File: src/rtl/iobuf_bank.sv
// N-channel level-shifter buffer controller: break-before-make direction
// sequencing, open-drain emulation, input synchroniser, sticky contention.
module iobuf_bank #(
  parameter int CHANNELS      = 5,
  parameter int SETTLE_CYCLES = 4,
  parameter int CONT_CYCLES   = 8,
  parameter int SYNC_STAGES   = 2
) (
  input  logic                clock,
  input  logic                reset,
  input  logic [CHANNELS-1:0] dir,
  input  logic [CHANNELS-1:0] od,
  input  logic [CHANNELS-1:0] dout,
  output logic [CHANNELS-1:0] din,
  output logic [CHANNELS-1:0] busy,
  output logic [CHANNELS-1:0] contention,
  input  logic [CHANNELS-1:0] cont_clear,
  output logic                irq,
  output logic [CHANNELS-1:0] bufdir,
  output logic [CHANNELS-1:0] bufod,
  output logic [CHANNELS-1:0] pin_oe,
  output logic [CHANNELS-1:0] pin_out,
  input  logic [CHANNELS-1:0] pin_in
);

  localparam int SW = $clog2(SETTLE_CYCLES + 1);
  localparam int CW = $clog2(CONT_CYCLES + 1);
  localparam int BW = $clog2(SYNC_STAGES + 1);

  localparam logic [SW-1:0] SETTLE_LD = SW'(SETTLE_CYCLES);
  localparam logic [SW-1:0] S_ONE     = SW'(1);
  localparam logic [CW-1:0] CONT_MAX  = CW'(CONT_CYCLES);
  localparam logic [CW-1:0] CONT_PRE  = CW'(CONT_CYCLES - 1);
  localparam logic [CW-1:0] C_ONE     = CW'(1);
  localparam logic [BW-1:0] BLANK_LD  = BW'(SYNC_STAGES);
  localparam logic [BW-1:0] B_ONE     = BW'(1);

  typedef enum logic [1:0] {
    S_INPUT,
    S_SETTLE_OUT,
    S_OUTPUT,
    S_SETTLE_IN
  } state_t;

  for (genvar g = 0; g < CHANNELS; g++) begin : g_ch
    state_t                 state, state_n;
    logic [SW-1:0]          scnt, scnt_n;
    logic [SYNC_STAGES-1:0] sync_q;
    logic [CW-1:0]          mcnt, mcnt_n;
    logic [BW-1:0]          blank, blank_n;
    logic                   dout_q, od_q;
    logic                   din_s, chg, blanked, mism, inc;
    logic                   cont_q, cont_set;
    logic                   bufdir_q, bufod_q, pin_oe_q;
    logic                   pin_out_q, busy_q;

    always_comb begin
      state_n = state;
      scnt_n  = scnt;
      unique case (state)
        S_INPUT: begin
          if (dir[g]) begin
            state_n = S_SETTLE_OUT;
            scnt_n  = SETTLE_LD;
          end
        end
        S_SETTLE_OUT: begin
          if (!dir[g]) begin
            state_n = S_INPUT;
            scnt_n  = '0;
          end else if (scnt <= S_ONE) begin
            state_n = S_OUTPUT;
            scnt_n  = '0;
          end else begin
            scnt_n = scnt - S_ONE;
          end
        end
        S_OUTPUT: begin
          if (!dir[g]) begin
            state_n = S_SETTLE_IN;
            scnt_n  = SETTLE_LD;
          end
        end
        S_SETTLE_IN: begin
          if (scnt <= S_ONE) begin
            state_n = S_INPUT;
            scnt_n  = '0;
          end else begin
            scnt_n = scnt - S_ONE;
          end
        end
        default: begin
          state_n = S_INPUT;
          scnt_n  = '0;
        end
      endcase
    end

    // Mismatches are ignored while a dout/od change is still in flight
    // through the synchroniser.
    always_comb begin
      din_s   = sync_q[SYNC_STAGES-1];
      chg     = dout[g] != dout_q;
      blanked = chg || (blank != '0) || (od[g] != od_q);
      mism    = od[g] ? (!dout[g] && din_s)
                      : (din_s != dout[g]);
      inc     = (state == S_OUTPUT) && !blanked && mism;
      if (chg)
        blank_n = BLANK_LD;
      else if (blank != '0)
        blank_n = blank - B_ONE;
      else
        blank_n = '0;
      cont_set = inc && (mcnt == CONT_PRE);
      mcnt_n   = '0;
      if (inc)
        mcnt_n = (mcnt == CONT_MAX) ? mcnt : mcnt + C_ONE;
      if (cont_clear[g] && !cont_set)
        mcnt_n = '0;
    end

    always_ff @(posedge clock) begin
      if (reset) begin
        state     <= S_INPUT;
        scnt      <= '0;
        sync_q    <= '0;
        mcnt      <= '0;
        blank     <= '0;
        dout_q    <= 1'b0;
        od_q      <= 1'b0;
        cont_q    <= 1'b0;
        bufdir_q  <= 1'b0;
        bufod_q   <= 1'b0;
        pin_oe_q  <= 1'b0;
        pin_out_q <= 1'b0;
        busy_q    <= 1'b0;
      end else begin
        state     <= state_n;
        scnt      <= scnt_n;
        sync_q    <= {sync_q[SYNC_STAGES-2:0], pin_in[g]};
        mcnt      <= mcnt_n;
        blank     <= blank_n;
        dout_q    <= dout[g];
        od_q      <= od[g];
        cont_q    <= cont_set | (cont_q & ~cont_clear[g]);
        bufdir_q  <= state_n != S_INPUT;
        pin_oe_q  <= state_n == S_OUTPUT;
        busy_q    <= (state_n == S_SETTLE_OUT)
                  || (state_n == S_SETTLE_IN);
        pin_out_q <= (state_n == S_OUTPUT) && !od[g] && dout[g];
        bufod_q   <= (state_n == S_OUTPUT) && od[g] && dout[g];
      end
    end

    assign din[g]        = sync_q[SYNC_STAGES-1];
    assign contention[g] = cont_q;
    assign bufdir[g]     = bufdir_q;
    assign bufod[g]      = bufod_q;
    assign pin_oe[g]     = pin_oe_q;
    assign pin_out[g]    = pin_out_q;
    assign busy[g]       = busy_q;
  end

  always_ff @(posedge clock) begin
    if (reset)
      irq <= 1'b0;
    else
      irq <= |contention;
  end

endmodule

File: config.mk
export PLATFORM = ihp-sg13g2
export DESIGN_NAME = iobuf_bank
export DESIGN_NICKNAME = d
export VERILOG_FILES = /design/src/rtl/iobuf_bank.sv
export SDC_FILE = /design/constraint.sdc
export NUM_CORES = 1
export LEC_CHECK = 0
export ABC_AREA = 1
export BUFFER_PORTS_ARGS = -buffer_cell sg13g2_buf_4
export CORE_AREA = 25 25 172 175
export DETAILED_ROUTE_END_ITERATION = 8
export DIE_AREA = 0 0 197 200
export SLEW_MARGIN = 20
export SYNTH_ARGS = -nofsm -noshare
export SYNTH_HDL_FRONTEND = slang
export SYNTH_SLANG_ARGS = --single-unit
File: constraint.sdc
create_clock -name clock -period 2.42 [get_ports clock]
set_input_delay 0.484 -clock clock [delete_from_list [all_inputs] [get_ports clock]]
set_output_delay 0.484 -clock clock [all_outputs]
set_load 0.01 [all_outputs]
==> flow_metrics.env, run 1 <==
export IMPL_syn_area_per_cell_um2=16.0
export IMPL_num_rows=39
export IMPL_period_share_pct=49.3
export IMPL_worstPathRequired_ns=2.60
export IMPL_power_density_nw_per_um2=388
export IMPL_synth_top_area_share_pct=58.1
export IMPL_drc=0
export IMPL_grt_pass1_wl_um=21800
export IMPL_failed_checks="max-fanout violations"
export IMPL_slowest_delay_ns=0.18
export IMPL_skew_ns=0.00204
export IMPL_fp_dieH_um=200
export IMPL_rsz0062_at_grt="false"
export IMPL_clk_pin_slew_ns=0.03
export IMPL_io_buffers=62
export IMPL_path_class="in -> reg"
export IMPL_numClockSinks=101
export IMPL_vias_per_cell=5.06
export IMPL_initial_core_util_pct=39.4
export IMPL_whs_endpoint="g_ch[0].sync_q[1]$_SDFF_PP0_"
export IMPL_cts_tree="done"
export IMPL_fmax_mhz=839
export IMPL_drtPass1Iterations=4
export IMPL_max_clock_path_buffers=2
export IMPL_grt_usage_pct=4.79
export IMPL_syn_area_um2=8510
export IMPL_cts_setup_buffers=0
export IMPL_synth_seq_area_share_pct=58.1
export IMPL_vias=3471
export IMPL_cts_made_buffers=17
export IMPL_worst_setup_path_start_kind="primary input"
export IMPL_ioPinCount=63
export IMPL_p_comb_share_pct=6.1
export IMPL_power_frac_seq_pct=57.7
export IMPL_setup_viol=0
export IMPL_yosysTopAreaCell="dfrbpq_1"
export IMPL_hold_class="reg -> reg"
export IMPL_cts_root_buf="buf_8"
export IMPL_postRouteAntennaNets=0
export IMPL_rr_worst_depth=4
export IMPL_synthFlopType="dfrbpq_1"
export IMPL_nWellTaps=0
export IMPL_drt_total_wl_um=13500
export IMPL_path_cells="buf_4 -> buf_1 -> buf_1 -> buf_1 -> buf_1 -> nor2_1 -> and3_1"
export IMPL_drv_cap=0
export IMPL_fin_area_um2=10700
export IMPL_cts_max_level=4
export IMPL_ys_ff_latch=101
export IMPL_synthCells=532
export IMPL_cp_common_cell="buf_1"
export IMPL_finalNetCount=704
export IMPL_first_global_vias=3530
export IMPL_tightest_slew_ns=0.277
export IMPL_crit_arrival_ns=1.37
export IMPL_die_w_um=197
export IMPL_pwr_share_clk_pct=36.1
export IMPL_ys_types=24
export IMPL_antenna_found_initial=0
export IMPL_irDropWorstVdd_mv=4.85
export IMPL_postCtsHoldBufs=0
export IMPL_cts_resized=0
export IMPL_placed_cell_area_um2=9850
export IMPL_power_leakage_uw=0.742
export IMPL_die_area_um2=39400
export IMPL_cp_max_fo=8
export IMPL_place_congestion=0.508
export IMPL_drt_iter0_markers=201
export IMPL_drv_slew=0
export IMPL_diodes=0
export IMPL_yosysWarnings=1
export IMPL_min_from="g_ch[0].sync_q[0]$_SDFF_PP0_"
export IMPL_hpwl_um=10800
export IMPL_timing_reg2reg_setup_slack_ns=1.40
export IMPL_slowest_stage="buf_1"
export IMPL_hold_depth=1
export IMPL_fin_crit_ns=1.19
export IMPL_status="finished, violations left"
export IMPL_hold_violations=0
export IMPL_slew_headroom_pct=89.0
export IMPL_area_growth_pct=25.2
export IMPL_power_switching_uw=668
export IMPL_routedWlPerCell_um=19.7
export IMPL_end_kind="register"
export IMPL_r2r_start="g_ch[0].mcnt[1]$_SDFFE_PP0N_"
export IMPL_synth_area_leaders="dfrbpq_1, nand2_1, nor2_1"
export IMPL_timing_rr_end="g_ch[0].mcnt[3]$_SDFFE_PP0N_"
export IMPL_yosys_cell_count_top_type="dfrbpq_1"
export IMPL_drv_fanout=1
export IMPL_grt_max_degree=17
export IMPL_ys_top_cells_by_count="dfrbpq_1, nand2_1, nor2_1"
export IMPL_p_sw_share_pct=16.2
export IMPL_grt_ovfl_total=0
export IMPL_p_int_uw=3460
export IMPL_drive_gt1_share_pct=11.5
export IMPL_coreArea_um2=21600
export IMPL_setup_tns_final_ns=0
export IMPL_clk_latency_ns=0.29
export IMPL_nFillCells=1244
-- cell usage in the layout (no fill, tap or decap) --
cell type / Yosys / final
inv_1: 56 / 67
xnor2_1: 13 / 13
nand2_1: 67 / 67
a22oi_1: 3 / 3
nand2b_1: 19 / 19
and3_1: 1 / 1
nand4_1: 3 / 3
a21o_1: 1 / 1
xor2_1: 8 / 8
tiehi: 1 / 101
buf_4: 1 / 62
nor3_1: 29 / 29
buf_8: 1 / 1
nor2b_1: 14 / 14
buf_1: 40 / 10
and2_1: 2 / 2
buf_16: 0 / 16
nand3_1: 18 / 18
nor4_1: 7 / 7
o21ai_1: 29 / 29
a21oi_1: 44 / 44
dfrbpq_1: 101 / 101
nand3b_1: 3 / 3
nor2_1: 67 / 67
-- metrics by stage --
stage / total power, uW / hold WS [ns] / utilization, % / setup WS, ns / cells
2_1_floorplan: 2570 / 0.246 / - / 1.29 / 632
3_3_place_gp: 2650 / 0.250 / 45.6 / 0.948 / 658
3_5_place_dp: 2660 / 0.254 / 45.6 / 0.901 / 658
4_1_cts: 4170 / 0.261 / 49.4 / 1.23 / 686
5_1_grt: 4270 / 0.261 / 49.4 / 1.12 / 686
6_report: 4130 / 0.261 / 49.4 / 1.23 / 686
-- worst max-delay path, delay by kind of cell --
family | cells | cell delay, ns
buf+inv | 5 | 0.75
simple gates | 2 | 0.14
-- how the worst max path moves through the flow --
stage | slack (ns) | cells past startpoint | start | to
after floorplan | 1.29 | 5 | dout[2] | g_ch[2].mcnt[0]$_SDFFE_PP0N_
after global placement | 0.95 | 7 | reset | g_ch[3].blank[0]$_SDFF_PP0_
after detailed placement | 0.90 | 7 | reset | g_ch[3].blank[0]$_SDFF_PP0_
after CTS | 1.23 | 7 | reset | g_ch[3].blank[0]$_SDFF_PP0_
after global routing | 1.12 | 7 | reset | g_ch[3].blank[0]$_SDFF_PP0_
final | 1.23 | 7 | reset | g_ch[3].blank[0]$_SDFF_PP0_
-- layout make-up --
type | instances | area [um^2] | share of cell area (%)
Clock buffer | 17 | 749 | 7.03
Inverter | 56 | 305 | 2.86
Timing Repair Buffer | 72 | 973 | 9.13
Clock inverter | 11 | 59.9 | 0.562
Multi-Input combinational cell | 328 | 2890 | 27.1
Sequential cell | 101 | 4950 | 46.4
Tie cell | 101 | 733 | 6.88
-- routing by layer --
layer	routed length (um)	vias to the layer above	GRT usage, %	part of all wire (%)
Metal3	5910	54	7.65	44
Metal1	-	1950	-	-
Metal4	189	0	0	1.4
Metal5	0	-	0	0
Metal2	7420	1467	12.0	55
-- flip-flops by register name, summed over array words and instances, names as in the netlist, 8 cells and up --
register / flops
g_ch.state: 8
g_ch.blank: 10
g_ch.scnt: 15
g_ch.mcnt: 20
g_ch.sync_q: 10
-- power groups by stage --
stage	sequential [uW]	combinational (uW)	clock, uW
after floorplan	2400	171	0
after global placement	2410	248	0
after detailed placement	2410	253	0
after CTS	2390	254	1530
after global routing	2390	289	1590
final	2390	253	1490
-- kinds of logic (layout without fill, tap and decap cells) --
family / after synthesis / count (layout) / share of synthesized area [%]
buffers and inverters: 102 / 156 / 7.86
XOR/XNOR: 21 / 21 / 3.58
AND/OR/NAND/NOR: 230 / 230 / 22.0
AO/OA/AOI/OAI: 77 / 77 / 8.31
other: 1 / 101 / 0.0853
flip-flops: 101 / 101 / 58.1
(Power assumes the default switching activity.)
==> inputs of run 2 (changes only) <==
ABC_AREA = 0   (was 1)
clock period = 1.2 ns   (was 2.42 ns; I/O delays follow)
==> flow_metrics.env, run 2 <==
export IMPL_status="finished, violations left"
export IMPL_failed_checks="max-fanout violations"
export IMPL_clk_pin_slew_ns=0.03
export IMPL_syn_area_per_cell_um2=17.6
export IMPL_cts_resized=0
export IMPL_setup_viol=0
export IMPL_drv_fanout=1
export IMPL_clk_latency_ns=0.30
export IMPL_syn_area_um2=8420
export IMPL_coreArea_um2=21600
export IMPL_vias_per_cell=5.11
export IMPL_rr_worst_depth=4
export IMPL_drv_cap=0
export IMPL_rsz0062_at_grt="false"
export IMPL_drc=0
export IMPL_timing_reg2reg_setup_slack_ns=0.15
export IMPL_min_from="cont_clear[4]"
export IMPL_cp_max_fo=8
export IMPL_yosysTopAreaCell="dfrbpq_1"
export IMPL_slew_headroom_pct=89.3
export IMPL_end_kind="register"
export IMPL_antenna_found_initial=0
export IMPL_largest_reg_flops=20
export IMPL_cts_tree="done"
export IMPL_initial_core_util_pct=39.0
export IMPL_postRouteAntennaNets=0
export IMPL_num_rows=39
export IMPL_die_area_um2=39400
export IMPL_first_global_vias=3388
export IMPL_fmax_mhz=957
export IMPL_path_cells="nand2b_1 -> a21oi_1 -> nand3b_1 -> nor4_1"
export IMPL_path_class="reg -> reg"
export IMPL_cts_made_buffers=17
export IMPL_r2r_start="g_ch[4].state[1]$_SDFF_PP0_"
export IMPL_period_share_pct=87.1
export IMPL_nWellTaps=0
export IMPL_drt_iter0_markers=169
export IMPL_slowest_delay_ns=0.26
export IMPL_routedWlPerCell_um=20.4
export IMPL_crit_arrival_ns=1.20
export IMPL_finalNetCount=663
export IMPL_synthCells=477
export IMPL_ioPinCount=63
export IMPL_power_leakage_uw=0.740
export IMPL_hold_depth=2
export IMPL_route_layer_metal2_wl_um=7750
export IMPL_final_core_util_pct=49.4
export IMPL_wl_metal3_um=5290
export IMPL_synth_top_area_share_pct=58.8
export IMPL_cts_max_level=4
export IMPL_cts_setup_buffers=0
export IMPL_drv_slew=0
export IMPL_max_clock_path_buffers=2
export IMPL_worstPathRequired_ns=1.35
export IMPL_grt_ovfl_total=0
export IMPL_synthFlopType="dfrbpq_1"
export IMPL_yosys_cell_count_top_type="dfrbpq_1"
export IMPL_timing_hold_ws_ns=0.0872
export IMPL_hold_violations=0
export IMPL_slowest_stage="dfrbpq_1"
export IMPL_nFillCells=1248
export IMPL_power_density_nw_per_um2=769
export IMPL_fin_crit_ns=1.05
export IMPL_hpwl_um=10400
export IMPL_pre_cts_ws_ns=0.100
export IMPL_regMostFlops="g_ch.mcnt"
export IMPL_diodes=0
export IMPL_grt_usage_pct=4.73
export IMPL_topRoutingLayerUsed="Metal4"
export IMPL_reg_largest_list="g_ch.mcnt x20, g_ch.scnt x15"
export IMPL_whs_endpoint="g_ch[4].mcnt[1]$_SDFFE_PP0N_"
export IMPL_numClockSinks=101
export IMPL_worst_setup_path_start_kind="register"
export IMPL_grt_max_degree=17
export IMPL_skew_ns=0.0136
export IMPL_dr_wl_metal4_um=135
export IMPL_fp_dieH_um=200
export IMPL_cts_root_buf="buf_8"
export IMPL_die_w_um=197
export IMPL_ys_top_cells_by_count="dfrbpq_1, nor2_1, buf_1"
export IMPL_postCtsHoldBufs=0
export IMPL_drt_total_wl_um=13200
export IMPL_yosysWarnings=1
export IMPL_drive_gt1_share_pct=13.5
export IMPL_grt_pass1_wl_um=21300
export IMPL_vias=3298
export IMPL_timing_rr_end="g_ch[4].mcnt[0]$_SDFFE_PP0N_"
export IMPL_irDropWorstVdd_mv=10.6
export IMPL_synth_seq_area_share_pct=58.8
export IMPL_drtPass1Iterations=4
export IMPL_mostFrequentLayoutCells="dfrbpq_1, tiehi, buf_4"
export IMPL_io_buffers=62
export IMPL_ys_ff_latch=101
export IMPL_fin_ws_ns=0.155
export IMPL_hold_class="in -> reg"
export IMPL_setup_tns_final_ns=0
export IMPL_area_growth_pct=26.8
export IMPL_place_congestion=0.495
export IMPL_tightest_slew_ns=0.269
export IMPL_ys_types=30
export IMPL_synth_area_leaders="dfrbpq_1, nor2_1, buf_1"
[run 2: cells by family (layout without fill, tap and decap cells)]
family,after synthesis,count (layout),synth area share [%]
muxes,1,1,0.216
other,1,101,0.0862
buffers and inverters,67,135,5.76
xor gates and xnor gates,22,22,3.79
AOI/OAI and AO/OA,73,73,8.43
and+or+nand+nor,212,212,22.9
DFF,101,101,58.8
[run 2: cell type report]
class                   instances  area, um^2  share of cell area, %
multi-input cells             308        2980                   27.9
inverters                      23         125                   1.17
flip-flops and latches        101        4950                   46.4
repair buffers                 84        1080                   10.1
tie cells                     101         733                   6.87
clock inverters                11        59.9                  0.561
clock buffers                  17         749                   7.02
[run 2: stage by stage]
stage	area, um^2	total power [uW]	std cells
after floorplan	9140	5070	577
after global placement	9860	5230	617
after detailed placement	9860	5240	617
after CTS	10700	8290	645
after global routing	10700	8480	645
final	10700	8210	645
[run 2: where the power goes]
part           switching [uW]  internal [uW]
combinational             234            212
clock                     984           2020
sequential               55.5           4700
total                    1270           6930
[run 2: how the worst max path moves through the flow]
stage / from / endpoint / slack [ns]
after global placement: dout[4] / g_ch[4].mcnt[0]$_SDFFE_PP0N_ / 0.14
after CTS: g_ch[3].state[0]$_SDFF_PP0_ / g_ch[3].mcnt[2]$_SDFFE_PP0N_ / 0.14
final: g_ch[4].state[1]$_SDFF_PP0_ / g_ch[4].mcnt[0]$_SDFFE_PP0N_ / 0.15
after floorplan: g_ch[1].state[1]$_SDFF_PP0_ / g_ch[1].mcnt[0]$_SDFFE_PP0N_ / 0.22
after detailed placement: dout[4] / g_ch[4].mcnt[0]$_SDFFE_PP0N_ / 0.10
after global routing: g_ch[0].mcnt[1]$_SDFFE_PP0N_ / g_ch[0].mcnt[0]$_SDFFE_PP0N_ / 0.05
[run 2: critical path, delay by kind of cell (launching register included)]
| kind | cells | cell delay [ns] |
|---|---|---|
| flip-flops | 1 | 0.26 |
| AO/OA/AOI/OAI | 1 | 0.11 |
| AND/OR/NAND/NOR | 3 | 0.52 |
[run 2: metal layers]
layer	track usage (%)	up-vias
Metal1	-	1878
Metal4	0	0
Metal5	0	-
Metal2	12.7	1389
Metal3	6.91	31
==> inputs of run 3 (changes only) <==
PLACE_DENSITY = 0.6   (was not set)
REMOVE_ABC_BUFFERS = 1   (was not set)
==> flow_metrics.env, run 3 (synthesized netlist as in run 2, its figures left out) <==
export IMPL_status="finished, violations left"
export IMPL_failed_checks="max-fanout violations"
export IMPL_grt_max_degree=17
export IMPL_io_buffers=62
export IMPL_area_growth_pct=26.7
export IMPL_die_area_um2=39400
export IMPL_vias=3250
export IMPL_max_clock_path_buffers=2
export IMPL_rsz0062_at_grt="false"
export IMPL_fmax_mhz=976
export IMPL_period_share_pct=85.4
export IMPL_drt_iter0_markers=148
export IMPL_slew_headroom_pct=90.3
export IMPL_finalPower_uw=8210
export IMPL_fin_crit_ns=1.02
export IMPL_grt_pass1_wl_um=21200
export IMPL_ioPinCount=63
export IMPL_postCtsHoldBufs=0
export IMPL_initial_core_util_pct=39.0
export IMPL_grt_ovfl_total=0
export IMPL_drc=0
export IMPL_largest_reg_flops=20
export IMPL_diodes=0
export IMPL_num_rows=39
export IMPL_cp_max_fo=7
export IMPL_setup_viol=0
export IMPL_drv_fanout=1
export IMPL_drt_total_wl_um=13000
export IMPL_cts_tree="done"
export IMPL_antenna_found_initial=0
export IMPL_path_class="reg -> out"
export IMPL_cts_resized=0
export IMPL_hpwl_um=10200
export IMPL_grt_usage_pct=4.70
export IMPL_first_global_vias=3458
export IMPL_regMostFlops="g_ch.mcnt"
export IMPL_numClockSinks=101
export IMPL_die_w_um=197
export IMPL_setup_tns_final_ns=0
export IMPL_power_switching_uw=1280
export IMPL_cts_setup_buffers=0
export IMPL_crit_arrival_ns=0.78
export IMPL_p_sw_share_pct=15.6
export IMPL_cts_max_level=4
export IMPL_cts_made_buffers=17
export IMPL_hold_class="in -> reg"
export IMPL_cts_root_buf="buf_8"
export IMPL_routedWlPerCell_um=20.2
export IMPL_coreArea_um2=21600
export IMPL_reg_largest_list="g_ch.mcnt x20, g_ch.scnt x15"
export IMPL_vias_per_cell=5.05
export IMPL_fp_dieH_um=200
export IMPL_end_kind="primary output"
export IMPL_clk_latency_ns=0.30
export IMPL_p_comb_share_pct=5.5
export IMPL_pwr_share_clk_pct=36.7
export IMPL_worst_setup_path_start_kind="register"
export IMPL_drtPass1Iterations=4
export IMPL_clk_pin_slew_ns=0.03
export IMPL_skew_ns=0.00310
export IMPL_tightest_slew_ns=0.244
export IMPL_p_int_uw=6930
export IMPL_finalNetCount=662
export IMPL_nWellTaps=0
export IMPL_numPlacedInstances=616
export IMPL_power_density_nw_per_um2=770
export IMPL_irDropWorstVdd_mv=6.19
export IMPL_mostFrequentLayoutCells="dfrbpq_1, tiehi, buf_4"
export IMPL_place_congestion=0.507
export IMPL_worstPathRequired_ns=0.96
export IMPL_power_leakage_uw=0.737
export IMPL_power_frac_seq_pct=57.8
export IMPL_hold_violations=0
export IMPL_drive_gt1_share_pct=14.0
export IMPL_drv_slew=0
export IMPL_postRouteAntennaNets=0
export IMPL_instances_no_fill=644
export IMPL_drv_cap=0
run 3: final cells by class:
cell class	instances	area (um^2)
timing repair buffer	83	1070
clock buffer	17	749
tie	101	733
multi-input combinational	308	2980
inverter	23	125
fill	1260	10900
sequential	101	4950
clock inverter	11	59.9
run 3: metrics by stage:
step,setup slack (ns),util (%),cell area [um^2],hold WS [ns]
2_1_floorplan,0.218,-,8780,0.243
3_3_place_gp,0.111,45.7,9860,0.248
3_5_place_dp,0.0493,45.7,9860,0.251
4_1_cts,0.147,49.4,10700,0.0702
5_1_grt,0.0424,49.4,10700,0.0671
6_report,0.176,49.4,10700,0.0882
run 3: power by group through the flow:
stage / sequential [uW] / combinational [uW] / clock [uW]
finish: 4750 / 451 / 3010
global route: 4760 / 511 / 3220
floorplan: 4790 / 234 / 0
global placement: 4790 / 447 / 0
detailed placement: 4790 / 452 / 0
CTS: 4750 / 455 / 3090
run 3: path summary, 6_finish.rpt:
check	startpoint	end	slack [ns]	cells past startpoint
worst max-delay path	g_ch[1].state[0]$_SDFF_PP0_	busy[1]	0.18	2
worst min-delay path	od[0]	g_ch[0].pin_out_q$_SDFF_PP0_	0.09	2
worst max register to register	g_ch[4].state[1]$_SDFF_PP0_	g_ch[4].mcnt[2]$_SDFFE_PP0N_	0.18	4
worst min register to register	g_ch[3].sync_q[0]$_SDFF_PP0_	g_ch[3].sync_q[1]$_SDFF_PP0_	0.26	1
run 3: metal layers:
layer | global-route usage, % | wire (um) | up-vias
Metal1 | - | - | 1883
Metal2 | 11.7 | 7170 | 1354
Metal3 | 7.60 | 5780 | 13
Metal4 | 0 | 48 | 0
Metal5 | 0 | 0 | -
run 3: critical path, stage by stage, from the launching register on:
cell	delay, ns
dfrbpq_1	0.20
buf_1	0.16
buf_4	0.14
